--- config.mk ---
export PLATFORM = asap7
export DESIGN_NAME = alu1_flag_wb
export DESIGN_NICKNAME = d
export VERILOG_FILES = /design/src/rtl/alu1_flag_wb_pkg.sv /design/src/rtl/alu1_flag_wb_flag_shadow_reg.sv /design/src/rtl/alu1_flag_wb.sv
export SDC_FILE = /design/constraint.sdc
export NUM_CORES = 1
export LEC_CHECK = 0
export ABC_AREA = 1
export CAP_MARGIN = 30
export CORE_MARGIN = 1
export CORE_UTILIZATION = 45
export CORNER = BC
export CTS_BUF_LIST = BUFx4_ASAP7_75t_R BUFx8_ASAP7_75t_R BUFx16f_ASAP7_75t_R
export CTS_CLUSTER_SIZE = 8
export DETAILED_ROUTE_END_ITERATION = 10
export DONT_BUFFER_PORTS = 1
export GPL_TIMING_DRIVEN = 0
export PLACE_DENSITY = 0.62
export SETUP_SLACK_MARGIN = 5.0
export SLEW_MARGIN = 10
export SYNTH_ARGS = -nofsm -noshare
export SYNTH_HDL_FRONTEND = slang
export SYNTH_SLANG_ARGS = --single-unit
export TNS_END_PERCENT = 5
--- constraint.sdc ---
# times in ps, capacitances in fF
create_clock -name clk -period 220 [get_ports clk]
set_input_delay 33 -clock clk [delete_from_list [all_inputs] [get_ports clk]]
set_output_delay 33 -clock clk [all_outputs]
set_load 2 [all_outputs]
--- src/rtl/alu1_flag_wb_pkg.sv ---
// Shared flag definitions for the ALU1 flag writeback stage: bit positions,
// flag vector types and the masked flag-merge helper.
package alu1_flag_wb_pkg;

    localparam int unsigned CF_BIT = 0;
    localparam int unsigned PF_BIT = 1;
    localparam int unsigned AF_BIT = 2;
    localparam int unsigned ZF_BIT = 3;
    localparam int unsigned SF_BIT = 4;
    localparam int unsigned OF_BIT = 5;
    localparam int unsigned DF_BIT = 6;

    typedef logic [5:0] flags6_t;
    typedef logic [6:0] eflags_t;

    // Bits with a set load enable take the new value; all others keep cur.
    function automatic eflags_t merge_flags(
        input eflags_t cur,
        input flags6_t val,
        input flags6_t ld,
        input logic    df_val,
        input logic    ld_df
    );
        eflags_t res;
        res = cur;
        for (int i = 0; i < 6; i++) begin
            if (ld[i]) begin
                res[i] = val[i];
            end else begin
                res[i] = cur[i];
            end
        end
        if (ld_df) begin
            res[DF_BIT] = df_val;
        end else begin
            res[DF_BIT] = cur[DF_BIT];
        end
        return res;
    endfunction

endpackage

--- src/rtl/alu1_flag_wb_flag_shadow_reg.sv ---
// Interrupt shadow copy of the architectural flags. A restore in the same
// cycle as a save wins, so the shadow is left untouched in that case.
module flag_shadow_reg
    import alu1_flag_wb_pkg::*;
(
    input  logic    clk,
    input  logic    rst,
    input  logic    save,
    input  logic    restore,
    input  eflags_t save_data,
    output eflags_t shadow
);

    eflags_t shadow_r;

    // Shadow register: cleared on reset, loaded on a save without restore.
    always_ff @(posedge clk) begin
        if (!rst) begin
            shadow_r <= 7'b0000000;
        end else if (save && !restore) begin
            shadow_r <= save_data;
        end else begin
            shadow_r <= shadow_r;
        end
    end

    assign shadow = shadow_r;

endmodule

--- src/rtl/alu1_flag_wb.sv ---
// ALU1 flag execute-to-writeback stage with interrupt save/restore.
// Build option ALU1_FLAG_FWD_EN: forward in-flight CF/AF/DF instead of interlocking.
module alu1_flag_wb
    import alu1_flag_wb_pkg::*;
(
    input  logic       clk,
    input  logic       rst,
    input  logic       ex_valid,
    output logic       ex_ready,
    input  logic [5:0] alu1_flags,
    input  logic [5:0] cmps_flags,
    input  logic       cmps_sel,
    input  logic       ld_flag_CF,
    input  logic       ld_flag_PF,
    input  logic       ld_flag_AF,
    input  logic       ld_flag_ZF,
    input  logic       ld_flag_SF,
    input  logic       ld_flag_OF,
    input  logic       df_val_ex,
    input  logic       ld_df,
    input  logic       wb_stall,
    input  logic       flush,
    input  logic       isr_entry,
    input  logic       isr_exit,
    output logic [6:0] eflags,
    output logic       wb_valid,
    output logic       CF_fwd,
    output logic       AF_fwd,
    output logic       DF_fwd
);

    flags6_t wb_flags_r;
    flags6_t wb_ld_r;
    logic    wb_df_r;
    logic    wb_ld_df_r;
    logic    wb_valid_r;
    eflags_t eflags_r;

    flags6_t sel_flags_s;
    flags6_t ld_vec_s;
    logic    interlock_s;
    logic    ex_ready_s;
    logic    capture_s;
    logic    commit_s;
    eflags_t merged_s;
    eflags_t eflags_nxt_s;
    logic    wb_valid_nxt_s;
    eflags_t shadow_s;
    logic    cf_fwd_s;
    logic    af_fwd_s;
    logic    df_fwd_s;

    // Source selection and load-enable packing for the incoming result.
    always_comb begin
        sel_flags_s = cmps_sel ? cmps_flags : alu1_flags;
        ld_vec_s    = {ld_flag_OF, ld_flag_SF, ld_flag_ZF,
                       ld_flag_AF, ld_flag_PF, ld_flag_CF};
    end

`ifdef ALU1_FLAG_FWD_EN
    // In-flight CF/AF/DF writers feed ALU1 directly, so no bubble is needed.
    always_comb begin
        interlock_s = 1'b0;
        cf_fwd_s    = (wb_valid_r && wb_ld_r[CF_BIT]) ? wb_flags_r[CF_BIT] : eflags_r[CF_BIT];
        af_fwd_s    = (wb_valid_r && wb_ld_r[AF_BIT]) ? wb_flags_r[AF_BIT] : eflags_r[AF_BIT];
        df_fwd_s    = (wb_valid_r && wb_ld_df_r) ? wb_df_r : eflags_r[DF_BIT];
    end
`else
    // Without forwarding, hold off ALU1 for one cycle behind a CF/AF/DF writer.
    always_comb begin
        interlock_s = wb_valid_r && (wb_ld_r[CF_BIT] || wb_ld_r[AF_BIT] || wb_ld_df_r);
        cf_fwd_s    = eflags_r[CF_BIT];
        af_fwd_s    = eflags_r[AF_BIT];
        df_fwd_s    = eflags_r[DF_BIT];
    end
`endif

    // Handshake, commit decision and next-state for flags and occupancy.
    always_comb begin
        ex_ready_s = rst && !flush && (!wb_valid_r || !wb_stall) && !interlock_s;
        capture_s  = ex_valid && ex_ready_s;
        commit_s   = wb_valid_r && !wb_stall && !flush && !isr_exit;

        if (commit_s) begin
            merged_s = merge_flags(eflags_r, wb_flags_r, wb_ld_r, wb_df_r, wb_ld_df_r);
        end else begin
            merged_s = eflags_r;
        end

        if (isr_exit) begin
            eflags_nxt_s = shadow_s;
        end else if (isr_entry) begin
            eflags_nxt_s         = merged_s;
            eflags_nxt_s[DF_BIT] = 1'b0;
        end else begin
            eflags_nxt_s = merged_s;
        end

        if (capture_s) begin
            wb_valid_nxt_s = 1'b1;
        end else if (commit_s || flush || isr_exit) begin
            wb_valid_nxt_s = 1'b0;
        end else begin
            wb_valid_nxt_s = wb_valid_r;
        end
    end

    // Architectural flags and pipeline register state.
    always_ff @(posedge clk) begin
        if (!rst) begin
            eflags_r   <= 7'b0000000;
            wb_valid_r <= 1'b0;
            wb_flags_r <= 6'b000000;
            wb_ld_r    <= 6'b000000;
            wb_df_r    <= 1'b0;
            wb_ld_df_r <= 1'b0;
        end else begin
            eflags_r   <= eflags_nxt_s;
            wb_valid_r <= wb_valid_nxt_s;
            if (capture_s) begin
                wb_flags_r <= sel_flags_s;
                wb_ld_r    <= ld_vec_s;
                wb_df_r    <= df_val_ex;
                wb_ld_df_r <= ld_df;
            end else begin
                wb_flags_r <= wb_flags_r;
                wb_ld_r    <= wb_ld_r;
                wb_df_r    <= wb_df_r;
                wb_ld_df_r <= wb_ld_df_r;
            end
        end
    end

    // The shadow saves the post-commit flags so a same-cycle writer is kept.
    flag_shadow_reg u_shadow (
        .clk       (clk),
        .rst       (rst),
        .save      (isr_entry),
        .restore   (isr_exit),
        .save_data (merged_s),
        .shadow    (shadow_s)
    );

    assign ex_ready = ex_ready_s;
    assign eflags   = eflags_r;
    assign wb_valid = wb_valid_r;
    assign CF_fwd   = cf_fwd_s;
    assign AF_fwd   = af_fwd_s;
    assign DF_fwd   = df_fwd_s;

endmodule

; ---- After elaboration in Yosys (flattened, before gate mapping)
; Index checks and enable logic that the tools add are counted.
[word_totals]
register_bits = 29
latchBits = 0
ram_bits = 0
rom_bits = 0
inputBits = 28
out_inout_bits = 12
wordCells = 40
mem_count = 0
[classes]
add_sub_neg = 0
mul = 0
div_mod_pow = 0
magnitude_cmp = 0
eq_ne = 0
shift = 0
mux = 13
n_bitwise = 0
reduce_logical = 20
[ops]
columns = op, count
row1 = 7-bit two-way mux, 3
row2 = 1-bit logical AND, 9
row3 = 1-bit two-way mux, 9
row4 = 6-bit two-way mux, 1
row5 = 1-bit zero test, 5
row6 = 1-bit logical OR, 5
row7 = 2-bit nonzero test, 1

; ---- Longest topological paths before layout
; Gate-level depths: netlist of the first run.
[logic_depth]
word_depth = 8
ltp_mapped = 8
mapped_depth_nobuf = 6

; ---- Hierarchy
; A second synthesis of the first run with hierarchy kept.
[unflattened]
cells_unflattened = 195
area_unflattened_um2 = 25.078
[modules_own_cells]
columns = module, n_inst, cells_per_inst, area_each_um2
row1 = alu1_flag_wb, 1, 155, 19.377
row2 = flag_shadow_reg, 1, 40, 5.701

; ---- Worst setup path before layout of the first run
; No wires, ideal clock.
[synth_path]
path_type = register to register
from = register wb_ld_df_r
to = register wb_flags_r[0]
arrival_time_ps = 133.2
path_slack_ps = 71.5
path_stages_with_launch = 8
synth_period_minus_slack_ps = 148.5
path_cell_list = DFFHQNx1 NAND2x1 OAI21x1 NAND3x2 BUFx6f BUFx12f OAI21x1 NOR2x2
[synth_via]
elab_chain_len = 5
[synth_rtl]
columns = element, line_no
row1 = from (decl), alu1_flag_wb.sv:35  ; logic wb_ld_df_r;
row2 = from (signal assigned), alu1_flag_wb.sv:124  ; wb_ld_df_r <= ld_df;
row3 = from (signal assigned), alu1_flag_wb.sv:129  ; wb_ld_df_r <= wb_ld_df_r;
row4 = 1-bit logical OR, alu1_flag_wb.sv:71  ; interlock_s = wb_valid_r && (wb_ld_r[CF_BIT] || wb_ld_r[AF_BIT] || wb_ld_df_r);
row5 = 1-bit logical AND, alu1_flag_wb.sv:71
row6 = 1-bit zero test, alu1_flag_wb.sv:80  ; ex_ready_s = rst && !flush && (!wb_valid_r || !wb_stall) && !interlock_s;
row7 = 1-bit logical AND, alu1_flag_wb.sv:80
row8 = 1-bit logical AND, alu1_flag_wb.sv:81  ; capture_s = ex_valid && ex_ready_s;
row9 = to (signal assigned), alu1_flag_wb.sv:121  ; wb_flags_r <= sel_flags_s;
row10 = to (signal assigned), alu1_flag_wb.sv:126  ; wb_flags_r <= wb_flags_r;
row11 = to (decl), alu1_flag_wb.sv:32  ; flags6_t wb_flags_r;
; Every way passes these cells.
; A chain may end at the register's enable or synchronous reset.

; ---- Worst setup path after layout of the first run
[layout_path]
from = register wb_ld_r[0]
to = output ex_ready
[layout_via]
elab_chain_len = 5
[layout_rtl]
columns = element, line_no
row1 = from (decl), alu1_flag_wb.sv:33  ; flags6_t wb_ld_r;
row2 = from (signal assigned), alu1_flag_wb.sv:122  ; wb_ld_r <= ld_vec_s;
row3 = from (signal assigned), alu1_flag_wb.sv:127  ; wb_ld_r <= wb_ld_r;
row4 = 1-bit logical OR (2 in a row), alu1_flag_wb.sv:71
row5 = 1-bit logical AND, alu1_flag_wb.sv:71
row6 = 1-bit zero test, alu1_flag_wb.sv:80
row7 = 1-bit logical AND, alu1_flag_wb.sv:80
row8 = to (decl), alu1_flag_wb.sv:9  ; output logic ex_ready,
; Every way passes these cells.

==> results.toml, run 1 <==
[outcome]
status = "complete, no violations"

[grt]
grt-busiest-layer = "M2"
grt_pass1_wl_um = 662
grt_max_degree = 11
grtUsagem4_pct = 2.85
grtUsagem2_pct = 12.2
use_m3_pct = 11.6
grtUsageTotal_pct = 6.07
overflow = 0
first_global_vias = 1571

[yosys]
ys_top_cells_by_count = "29 x DFFHQNx1, 28 x AO21x1, 22 x AOI21x1"
synth_top_area_share_pct = 35.9
async_reset_ff_share_pct = 0
yosysMostFrequentCell = "DFFHQNx1"
netlist_instances = 176
ys_warn_count = 1
syn-cell-area_um2 = 23.5
synth_top_area_cell = "DFFHQNx1"
synth_nets = 204
avgSynthCellArea_um2 = 0.134
ys_seq_area_share_pct = 35.9
yosys.cell_types.count = 19
synth.area.top_cells = "DFFHQNx1 36%, AOI21x1 11%, AO21x1 10%, AND2x2 7.8%, NOR2x1 7.8%"
synth_seq_cells = 29
ys.flop_type = "DFFHQNx1"

[route]
vias_per_cell = 5.86
vias = 1436
wl_um = 396
wl_per_cell_um = 1.62
post-route-drc-count = 0
drt_iter0_markers = 7
ant_nets = 0
firstDrtPassIters = 3

[clock_tree]
cts_buffer_depth = 2
cts_hold_buffers = 9
cts_tree = "built"
clock_latency_ps = 40
h-tree-depth = 2
cts_setup_buffers = 0
clk_pin_slew_ps = 15
cts_sinks = 29
cts_resized = 0
root_buffer = "BUFx4"
cts_buffers = 5

[setup_path]
crit_fanout = 4
cp-start-kind = "flop"
slowest_delay_ps = 47
path_class = "reg2out"
path_cells = "NAND2x1 -> OAI21x1 -> AND2x2"
setup.worst_path.end_class = "output pin"
regToRegSetupSlack_ps = 64
worstPathRequired_ps = 187
worstPathArrival_ps = 141
cp_slowest_cell = "DFFHQNx1"

[floorplan]
die_area_um2 = 85.2
die_h_um = 9.23
num_rows = 26
dieWidth_um = 9.23
start_util_pct = 46.7
core_area_um2 = 50.4
boundaryPins = 40

[power_and_ir_drop]
sw_frac_of_total_pct = 26.5
combPwrFrac_pct = 19.1
internal_power_uw = 352
power_switching_uw = 127
clkPwrFrac_pct = 34.5
p_seq_share_pct = 46.3
powerDensity_nw_per_um2 = 18000
power.leakage_uw = 0.0159
irDropWorstVdd_uv = 3110

[worst_hold_path]
min_path_type = "in2reg"

[sta]
rsz0062_at_grt = "false"
finalCritPeriodShare_pct = 79.0
tns_ps = 0
period_needed_ps = 174
worst_slack_ps = 46.2
finalHoldViolations = 0
slew_violations = 0
max_clock_freq_ghz = 5.75
clock_skew_ps = 1.87
report.final.setup_viol = 0
tightest_slew_ps = 33.5
relSlewSlack_pct = 89.5

[cells_and_area]
diodes = 0
final_layout_size_suffix_gt1_share_pct = 34.2
final.fill_count = 277
nets = 220
syn_to_final_growth_pct = 13.1
final_area_um2 = 26.6
utilization_pct = 52.8

[placed_design]
port_buffers = 0
gp_congestion = 0.516
dp_slack_ps = 61.5
place_area_um2 = 25.1
hpwl_um = 322

[run]
cap_violations = 0
-- registers in the layout, summed over array words and instances, names as in the netlist --
| name | cells |
|---|---|
| eflags | 7 |
| u_shadow.shadow | 7 |
| wb_flags_r | 6 |
| wb_ld_r | 6 |
| wb_df_r | 1 |
| wb_ld_df_r | 1 |
| wb_valid | 1 |
-- path summary, 6_finish.rpt --
kind | from | cells after the start | end
setup reg to reg | wb_ld_r[0] | 7 | wb_ld_r[1]
hold / removal | wb_stall | 3 | wb_valid
setup / recovery | wb_ld_r[0] | 3 | ex_ready
hold reg to reg | u_shadow.shadow[0] | 2 | eflags[0]
-- layout make-up --
cell class / count / area, µm² / area share (%)
Buffer: 11 / 1.60 / 6.02
Clock buffer: 7 / 0.860 / 3.23
Clock inverter: 1 / 0.0583 / 0.219
Inverter: 13 / 0.729 / 2.74
Multi-Input combinational cell: 123 / 12.8 / 47.9
Sequential cell: 29 / 8.46 / 31.7
Tap cell: 52 / 1.52 / 5.69
Timing Repair Buffer: 9 / 0.656 / 2.46
-- power by group through the flow --
stage                     Combinational (µW)  Sequential, µW  Clock, µW
after global routing                    95.5             222        172
after floorplan                         81.8             227          0
final                                   91.5             222        165
after detailed placement                87.6             228          0
after global placement                  86.7             228          0
after CTS                               92.2             222        168
-- through the flow --
stage	power (µW)	std cells	hold WS [ps]
after global routing	490	245	4.98
after global placement	315	228	35.8
final	479	245	5.43
after detailed placement	316	228	36.4
after floorplan	309	176	35.4
after CTS	482	245	4.77
-- critical path: cells and delay by family, from the launching register on --
kind	cells	cell delay, ps
compound gates	1	15
flops	1	47
simple gates	2	39
-- cells in the final DEF, fill, tap and decap left out, drive strengths merged --
| master | netlist | routed |
|---|---|---|
| NOR2 | 31 | 31 |
| NAND2 | 2 | 2 |
| DFFHQN | 29 | 29 |
| OAI21 | 15 | 15 |
| OR4 | 1 | 1 |
| AOI21 | 22 | 22 |
| BUF | 11 | 27 |
| INV | 13 | 14 |
| NAND3 | 1 | 1 |
| AO21 | 28 | 28 |
| AND2 | 23 | 23 |
-- layer usage --
metal / vias to the layer above / wire length [µm]
M3: 71 / 180
M6: 0 / 0
M2: 736 / 155
M4: 27 / 35
M7: - / 0
M5: 0 / 24
M1: 602 / -
-- cell families after synthesis --
group                  Yosys count  share of synthesized area (%)
AOI/OAI and AO/OA               65                           28.7
DFF                             29                           35.9
and+or+nand+nor                 58                           25.4
buffers and inverters           24                           9.91
No activity file was read; power rests on OpenSTA's default activity.
==> run 2, diff against run 1 <==
ABC_AREA = 0   (was 1)
PLACE_DENSITY = 0.64   (was 0.62)
clock period = 155 ps   (was 220 ps; I/O delays follow)
==> results.toml, run 2 <==
[clock_tree]
root_buffer = "BUFx4"
cts_buffer_depth = 2
cts_sinks = 29
h-tree-depth = 2
cts_tree = "built"
clock_latency_ps = 40
cts_buffers = 5
clk_pin_slew_ps = 14

[setup_path]
worstPathRequired_ps = 132
worstPathArrival_ps = 149
rr_worst_depth = 5
setup.worst_path.end_class = "output pin"
slowest_delay_ps = 40
cp-start-kind = "flop"
path_cells = "AND2x2 -> AO31x2 -> BUFx6f -> AND3x4"
timing.rr.start = "wb_valid"
cp_slowest_cell = "DFFHQNx1"
regToRegSetupSlack_ps = 0.9
path_class = "reg2out"
rr_endpoint = "eflags[6]"
crit_fanout = 2

[sta]
finalCritPeriodShare_pct = 111
tns_ps = -17.5
report.final.setup_viol = 1
max_clock_freq_ghz = 5.80
tightest_slew_ps = 39.3
holdWs_ps = 2.65
clock_skew_ps = 1.67
period_needed_ps = 173
finalHoldViolations = 0
worst_slack_ps = -17.5
relSlewSlack_pct = 87.7
rsz0062_at_grt = "true"
slew_violations = 0

[yosys]
async_reset_ff_share_pct = 0
netlist_instances = 180
ys.flop_type = "DFFHQNx1"
synth.area.top_cells = "DFFHQNx1 39%, AO21x1 8.6%, OR3x1 7.8%, OA211x2 7.6%, AND4x1 5.7%"
synth_top_area_share_pct = 39.5
avgSynthCellArea_um2 = 0.119
yosysMostFrequentCell = "DFFHQNx1"
synth_seq_cells = 29
synth_nets = 208
ys_seq_area_share_pct = 39.5
synth_top_area_cell = "DFFHQNx1"
ys_top_cells_by_count = "29 x DFFHQNx1, 26 x INVx1, 21 x AO21x1"
ys_warn_count = 1
yosys.cell_types.count = 20
syn-cell-area_um2 = 21.4

[floorplan]
die_h_um = 8.90
start_util_pct = 46.3
die_area_um2 = 79.2
num_rows = 25
dieWidth_um = 8.90
boundaryPins = 40
core_area_um2 = 46.3

[worst_hold_path]
whs_path_depth = 2
min_path_type = "in2reg"
whs_endpoint = "eflags[0]"
hold_start = "isr_exit"

[route]
vias_per_cell = 6.33
wl_per_cell_um = 1.74
wl_m2_um = 161
firstDrtPassIters = 3
vias = 1596
wl_um = 438
wl_m4_um = 48
post-route-drc-count = 0
ant_nets = 0
route.m3.wl_um = 201
drt_iter0_markers = 17

[cells_and_area]
final_layout_size_suffix_gt1_share_pct = 32.2
final_cell_mix = "28 x DFFHQNx1, 26 x INVx1, 21 x AO21x1"
nets = 230
syn_to_final_growth_pct = 17.3
diodes = 0
final_common_cell = "DFFHQNx1"

[outcome]
status = "complete, but fails checks"
violations = "setup timing"

[placed_design]
port_buffers = 0
gp_congestion = 0.491
hpwl_um = 323

[run]
cap_violations = 0

[grt]
grt_max_degree = 11
overflow = 0
grtUsageTotal_pct = 7.16
first_global_vias = 1597
grt_pass1_wl_um = 706

[power_and_ir_drop]
irDropWorstVdd_uv = 4290
power.leakage_uw = 0.0159
powerDensity_nw_per_um2 = 25700
run 2: critical path, delay by kind of cell (launching register included):
family | cells | cell delay (ps)
DFF | 1 | 40
and+or+nand+nor | 2 | 38
AOI/OAI and AO/OA | 1 | 18
buffers and inverters | 1 | 13
run 2: repair_timing:
item / CTS / global route
gates cloned: 0 / 0
gates resized for setup: 3 / 0
endpoints found under the hold margin: 9 / 0
endpoints found under the setup margin: 15 / 27
pin swaps: 6 / 4
hold buffers: 11 / 0
setup buffers: 4 / 0
run 2: cells by family (layout without fill, tap and decap cells):
logic type,after synthesis,after routing,synth area share (%)
buf+inv,39,61,10.2
simple gates,73,73,31.5
flops,29,29,39.5
compound gates,39,39,18.8
run 2: where the power goes:
| part | switching, µW | internal [µW] |
|---|---|---|
| sequential | 11.9 | 305 |
| clock | 94.3 | 121 |
| combinational | 54.6 | 60.9 |
| total | 161 | 487 |
run 2: per-layer routing:
| metal | up-vias | track usage, % | share of wire, % |
|---|---|---|---|
| M1 | 661 | - | - |
| M3 | 99 | 14.4 | 46 |
| M2 | 810 | 14.2 | 37 |
| M4 | 26 | 3.17 | 11 |
| M7 | - | 0 | 0 |
| M5 | 0 | 3.16 | 5.9 |
| M6 | 0 | 0 | 0 |
run 2: stage by stage:
stage	util [%]	power (µW)	worst slack, ps	instances	cell area (µm²)
detailed placement	49.8	430	-9.87	230	23.1
floorplan	-	420	2.18	180	21.6
global placement	49.8	428	-8.85	230	23.1
CTS	54.3	650	-17.4	252	25.2
finish	54.3	647	-17.5	252	25.2
global route	54.3	664	-21.1	252	25.2
run 2: worst max path at each step:
stage                     from             to  slack (ps)
finish              wb_ld_r[0]       ex_ready         -18
global route        wb_ld_r[0]       ex_ready         -21
CTS                 wb_ld_df_r       ex_ready         -17
detailed placement  wb_ld_r[0]  wb_flags_r[2]         -10
global placement    wb_ld_r[0]  wb_flags_r[0]          -9
floorplan           wb_ld_r[0]  wb_flags_r[0]           2
run 2: area by class of cell:
| class | count | area, µm² |
|---|---|---|
| clock buffers | 7 | 0.787 |
| flip-flops and latches | 29 | 8.47 |
| repair buffers | 15 | 1.15 |
| plain buffers | 13 | 1.18 |
| well taps | 50 | 1.46 |
| fillers | 251 | 21.1 |
| inverters | 26 | 1.14 |
| multi-input cells | 112 | 11.0 |
